==> src/rtl/mul_seq.sv <==
// Shift-and-add sequencer for ARM MUL/MLA (low WIDTH bits of a*b [+c]).
// Borrows the core's shared adder through add_a/add_b/add_s while in RUN.
module mul_seq #(
  parameter int WIDTH      = 32,
  parameter int EARLY_TERM = 1
) (
  input  logic             clk,
  input  logic             reset,
  input  logic             start,
  input  logic             accumulate,
  input  logic [WIDTH-1:0] a,
  input  logic [WIDTH-1:0] b,
  input  logic [WIDTH-1:0] c,
  output logic             busy,
  output logic             done,
  output logic [WIDTH-1:0] result,
  output logic             flag_n,
  output logic             flag_z,
  output logic             adder_req,
  output logic [WIDTH-1:0] add_a,
  output logic [WIDTH-1:0] add_b,
  input  logic [WIDTH-1:0] add_s
);

  localparam int CW = (WIDTH > 1) ? $clog2(WIDTH) : 1;

  typedef enum logic [1:0] {IDLE, RUN, DONE} state_e;

  state_e           state_q, state_d;
  logic [WIDTH-1:0] acc_q, acc_d;
  logic [WIDTH-1:0] mcand_q, mcand_d;
  logic [WIDTH-1:0] mplier_q, mplier_d;
  logic [CW-1:0]    count_q, count_d;
  logic [WIDTH-1:0] result_q, result_d;
  logic             busy_q, busy_d;
  logic             done_q, done_d;
  logic             adder_req_q, adder_req_d;
  logic             flag_n_q, flag_n_d;
  logic             flag_z_q, flag_z_d;
  logic             last_iter;

  // Last iteration: fixed count reached, or no multiplier bits left above bit 0.
  assign last_iter = (count_q == CW'(WIDTH-1)) ||
                     ((EARLY_TERM != 0) && (mplier_q[WIDTH-1:1] == '0));

  always_comb begin
    state_d  = state_q;
    acc_d    = acc_q;
    mcand_d  = mcand_q;
    mplier_d = mplier_q;
    count_d  = count_q;
    result_d = result_q;
    flag_n_d = flag_n_q;
    flag_z_d = flag_z_q;
    case (state_q)
      IDLE: begin
        if (start) begin
          mcand_d  = a;
          mplier_d = b;
          acc_d    = accumulate ? c : '0;
          count_d  = '0;
          state_d  = RUN;
        end
      end
      RUN: begin
        if (mplier_q[0]) acc_d = add_s;
        mcand_d  = mcand_q << 1;
        mplier_d = mplier_q >> 1;
        count_d  = count_q + CW'(1);
        if (last_iter) begin
          state_d  = DONE;
          result_d = acc_d;
          flag_n_d = acc_d[WIDTH-1];
          flag_z_d = (acc_d == '0);
        end
      end
      DONE:    state_d = IDLE;
      default: state_d = IDLE;
    endcase
    busy_d      = (state_d != IDLE);
    adder_req_d = (state_d == RUN);
    done_d      = (state_d == DONE);
  end

  always_ff @(posedge clk) begin
    if (reset) begin
      state_q     <= IDLE;
      acc_q       <= '0;
      mcand_q     <= '0;
      mplier_q    <= '0;
      count_q     <= '0;
      result_q    <= '0;
      busy_q      <= 1'b0;
      done_q      <= 1'b0;
      adder_req_q <= 1'b0;
      flag_n_q    <= 1'b0;
      flag_z_q    <= 1'b0;
    end else begin
      state_q     <= state_d;
      acc_q       <= acc_d;
      mcand_q     <= mcand_d;
      mplier_q    <= mplier_d;
      count_q     <= count_d;
      result_q    <= result_d;
      busy_q      <= busy_d;
      done_q      <= done_d;
      adder_req_q <= adder_req_d;
      flag_n_q    <= flag_n_d;
      flag_z_q    <= flag_z_d;
    end
  end

  assign busy      = busy_q;
  assign done      = done_q;
  assign result    = result_q;
  assign flag_n    = flag_n_q;
  assign flag_z    = flag_z_q;
  assign adder_req = adder_req_q;
  // Keep the shared adder quiet whenever the ALU owns it.
  assign add_a     = adder_req_q ? acc_q   : '0;
  assign add_b     = adder_req_q ? mcand_q : '0;

endmodule

==> config.mk <==
export PLATFORM = ihp-sg13g2
export DESIGN_NAME = mul_seq
export DESIGN_NICKNAME = d
export VERILOG_FILES = /design/src/rtl/mul_seq.sv
export SDC_FILE = /design/constraint.sdc
export NUM_CORES = 1
export LEC_CHECK = 0
export ABC_AREA = 1
export BUFFER_PORTS_ARGS = -buffer_cell sg13g2_buf_2
export CAP_MARGIN = 20
export CORE_MARGIN = 20
export CORE_UTILIZATION = 32
export DETAILED_ROUTE_END_ITERATION = 16
export SYNTH_ARGS = -nofsm -noshare
export SYNTH_HDL_FRONTEND = slang
export SYNTH_SLANG_ARGS = --single-unit
==> constraint.sdc <==
create_clock -name clk -period 1.1 [get_ports clk]
set_input_delay 0.22 -clock clk [delete_from_list [all_inputs] [get_ports clk]]
set_output_delay 0.22 -clock clk [all_outputs]
set_load 0.005 [all_outputs]
---- After elaboration in Yosys (flattened, before gate mapping) ----
Cells that the tools add are included.
storage, ports and cells
  register bits after elaboration ......... 140
  bits of input ports ..................... 132
  output and inout port bits .............. 101
cells by class
  add/sub/neg operators ................... 1
  equality and inequality tests ........... 5
  mux-type cells .......................... 16
  reductions and logical operators ........ 8
operators by type and width
  kind                                                                    number
  32-bit two-way mux                                                      8
  32-bit case mux with 2 select lines                                     3
  32-bit zero test                                                        1
  31-bit zero test                                                        1
  5-bit case mux with 2 select lines                                      1
  5-bit by 1-bit adder with 5-bit output (second input constant)          1
  5-bit equality test (second input constant)                             1
  5-bit two-way mux                                                       1
  2-bit by 1-bit equality test with 1-bit output (second input constant)  2
  2-bit two-way mux                                                       2
  2-bit case mux with 2 select lines                                      1
  2-bit AND reduction                                                     2
  2-bit nonzero test                                                      2
  2-bit equality test (second input constant)                             1
  2-bit zero test                                                         1
  2-bit != test (second input constant)                                   1
  1-bit logical OR                                                        1

---- Logic depth before layout (Yosys ltp) ----
  word-level depth ........................ 5
  gate-level depth with buffers ........... 12
  mapped depth without buffers ............ 10

---- Worst setup path before layout ----
No wires, ideal clock.
  kind .................................... register to register
  start ................................... reg count_q[0]
  end ..................................... reg result_q[10], in the netlist result[10]
  arrival time ............................ 1.001 ns
  required time ........................... 0.981 ns
  slack ................................... -0.020 ns
  stages on the path, launching flop included .. 11
  cells stage by stage .................... dfrbpq_1 > nand3_1 > nor2_2 > inv_2 > nor2_2 > o21ai_1 > buf_4 > nor2_2 > buf_8 > nand2_1 > nand2_1
between the ends
  cells in the longest elaborated chain, start to end .. 3
RTL lines
  what                           RTL line  source
  start: declaration             33        logic [CW-1:0] count_q, count_d;
  start signal: assignment       103       count_q <= count_d;
  5-bit equality test            43        assign last_iter = (count_q == CW'(WIDTH-1)) ||
  1-bit logical OR               43
  2-bit AND reduction (no line)  --
  end signal: assignment         104       result_q <= result_d;
  end: declaration               34        logic [WIDTH-1:0] result_q, result_d;
Every way passes these cells.
A chain may end at the register's enable or synchronous reset.

---- Worst setup path in the final report ----
  start ................................... reg mplier_q[30]
  end ..................................... reg result_q[17], in the netlist result[17]
between the ends
  cells in the longest elaborated chain, start to end .. 3
RTL lines
  what                           RTL line  source
  start: declaration             32        logic [WIDTH-1:0] mplier_q, mplier_d;
  start signal: assignment       102       mplier_q <= mplier_d;
  31-bit zero test               44        ((EARLY_TERM != 0) && (mplier_q[WIDTH-1:1] == '0));
  1-bit logical OR               43
  2-bit AND reduction (no line)  --
Every way passes these cells.

==> results.sh <==
export IMPL_via_count=7993
export IMPL_die_area_um2=59400
export IMPL_ys_ff_latch=137
export IMPL_vias_per_cell=5.07
export IMPL_start_util_pct=32.6
export IMPL_final_hold_violation_count=0
export IMPL_r2r_setup_slack_ns=-0.15
export IMPL_cap_violations=0
export IMPL_yosysWarningCount=1
export IMPL_timing_rr_start="mplier_q[30]"
export IMPL_crit_path_max_fanout=7
export IMPL_tap_cells=0
export IMPL_fmax_mhz=800
export IMPL_grt_pass1_wl_um=56400
export IMPL_antenna_found_initial=0
export IMPL_portBuffers=232
export IMPL_end_kind="flip-flop"
export IMPL_clkTransAtPathRegs_ns=0.03
export IMPL_dpl_hpwl_um=29900
export IMPL_final_util_pct=55.7
export IMPL_ios=233
export IMPL_worstHoldStart="a[4]"
export IMPL_cts_root_buf="buf_8"
export IMPL_ys_seq_area_share_pct=50.5
export IMPL_first_pass_iters=4
export IMPL_grt_total_usage_pct=8.27
export IMPL_finalSetupViolCount=179
export IMPL_clock_path_buffers=3
export IMPL_violations="fanout limit, setup timing"
export IMPL_synthDistinctLibCells=20
export IMPL_slew_viol_final=0
export IMPL_crit_type="flip-flop to flip-flop"
export IMPL_setup_worst_path_start_class="flip-flop"
export IMPL_grt_start_max_net_pins=17
export IMPL_hold_end="mcand_q[4]"
export IMPL_fin_cells=1578
export IMPL_maxSlewHeadroom_pct=90.6
export IMPL_rows=53
export IMPL_power_density_nw_per_um2=684
export IMPL_place_gp_congestion=0.557
export IMPL_clkLatencyLatePin_ns=0.37
export IMPL_wl_metal3_um=17300
export IMPL_drt_iter0_drc=466
export IMPL_ctsHoldBuffers=0
export IMPL_cts_tree="done"
export IMPL_hp_class="input pin to flip-flop"
export IMPL_timing_final_ws_setup_ns=-0.149
export IMPL_r2r_cells=11
export IMPL_whs_ns=0.0191
export IMPL_cts_sinks=137
export IMPL_arrival_ns=1.50
export IMPL_vdd_drop_max_v=0.0255
export IMPL_syn_inst=949
export IMPL_totalWireLength_um=39400
export IMPL_wl_metal2_um=21300
export IMPL_cp_data_required_time_ns=1.35
export IMPL_num_nets_final=1701
export IMPL_finalCritPeriodShare_pct=114
export IMPL_skew_ns=0.00620
export IMPL_drv_fanout=1
export IMPL_die_h_um=244
export IMPL_antenna_left=0
export IMPL_wl_metal4_um=709
export IMPL_tightest_slew_ns=0.235
export IMPL_chipWidth_um=244
export IMPL_syn2layout_area_growth_pct=70.9
export IMPL_dp_cells=1485
export IMPL_hold_depth=3
export IMPL_avgRoutedWirePerCell_um=24.9
export IMPL_grt_pass1_vias=8393
export IMPL_n_antenna_cell=0
export IMPL_grt_overflow=0
export IMPL_drc=0
export IMPL_syn_area_um2=13300
export IMPL_leakage_uw=1.33
export IMPL_final_layout_size_suffix_gt1_share_pct=40.2
export IMPL_worstReg2RegEnd="result[17]"
export IMPL_cts_buffers=49
export IMPL_period_needed_ns=1.25
export IMPL_setup_tns_ns=-12.15
export IMPL_core_area_um2=40800
export IMPL_cts_htree_levels=5
export IMPL_synth_area_per_cell_um2=14.0
export IMPL_outcome="complete, but fails checks"
export IMPL_rsz0062_at_grt="yes"
==> per-layer routing <==
layer | vias up | share of wire, % | track usage, %
Metal3 | 114 | 44 | 13.7
Metal1 | 4353 | - | -
Metal4 | 0 | 1.8 | 0
Metal5 | - | 0 | 0
Metal2 | 3526 | 54 | 20.0
==> sequential cells by signal, indices dropped and copies added (netlist names) <==
signal    flops
acc_q        32
mcand_q      32
mplier_q     32
result       32
count_q       5
state_q       2
busy          1
flag_z        1
==> Yosys cell counts <==
cell	n	area, um^2
nand2_1	288	2090
dfrbpq_1	137	6710
a21oi_1	91	826
inv_1	89	484
o21ai_1	80	726
nor2_1	74	537
buf_1	56	406
a22oi_1	48	521
nand3_1	33	299
a221oi_1	23	334
buf_2	9	81.6
buf_4	4	58.1
nor2_2	4	43.5
buf_8	3	70.8
nor2b_1	3	27.2
inv_2	2	14.5
nor3_1	2	18.1
and2_1	1	9.07
tiehi	1	7.26
xor2_1	1	14.5
==> logic make-up after synthesis <==
family / share of synthesized area (%)
DFF: 50.5
other: 0.0547
AOI/OAI and AO/OA: 18.1
buffers and inverters: 8.40
xor gates and xnor gates: 0.109
and+or+nand+nor: 22.8
==> cell type report <==
class	count	area, um^2
timing repair buffer	505	6710
clock buffer	51	1520
tie	137	994
multi-input combinational	648	6030
inverter	91	666
fill	2289	18100
clock inverter	9	49.0
sequential	137	6730
==> through the flow <==
step | power [uW] | area, um^2 | worst slack [ns]
detailed placement | 8610 | 18000 | -0.192
CTS | 15100 | 20600 | -0.125
finish | 15500 | 22700 | -0.149
global placement | 8590 | 18000 | -0.176
global route | 16000 | 22700 | -0.251
floorplan | 7850 | 14300 | -0.0152
==> cells in the final DEF, fill, tap and decap left out, drive strengths merged <==
| cell type | synthesis | final |
|---|---|---|
| buf | 72 | 556 |
| a22oi | 48 | 48 |
| a221oi | 23 | 23 |
| dfrbpq | 137 | 137 |
| nor2 | 78 | 78 |
| tiehi | 1 | 137 |
| nand2 | 288 | 288 |
| inv | 91 | 100 |
| a21oi | 91 | 91 |
| xor2 | 1 | 1 |
| and2 | 1 | 1 |
| nor3 | 2 | 2 |
| nand3 | 33 | 33 |
| nor2b | 3 | 3 |
| o21ai | 80 | 80 |
==> what timing repair did <==
item,4_1_cts,5_1_grt
setup endpoints to repair,197,193
gates resized for setup,172,254
pin swaps,23,54
setup buffers,11,30
==> worst max-delay path, stage by stage (launching register included) <==
cell and delay, ns:
dfrbpq_1 0.19, inv_1 0.04, nand2_1 0.05, nor2_2 0.04, nand2_2 0.03, nor2_2 0.04, o21ai_1 0.21, buf_2 0.17
buf_16 0.09, buf_2 0.10, nand3_1 0.11, nand2_2 0.05
==> how the worst max path moves through the flow <==
stage,from,to,slack [ns],depth (start not counted)
after detailed placement,mplier_q[18],result[3],-0.19,11
after global placement,mplier_q[16],result[0],-0.18,11
after CTS,state_q[0],add_a[20],-0.12,6
after global routing,mplier_q[30],result[17],-0.25,11
final,mplier_q[30],result[17],-0.15,11
after floorplan,count_q[0],result[10],-0.02,10
==> report_power, final <==
part	switching (uW)	internal, uW
clock	1900	4350
sequential	124	7060
combinational	962	1130
total	2990	12500
No activity file was read; power rests on OpenSTA's default activity.
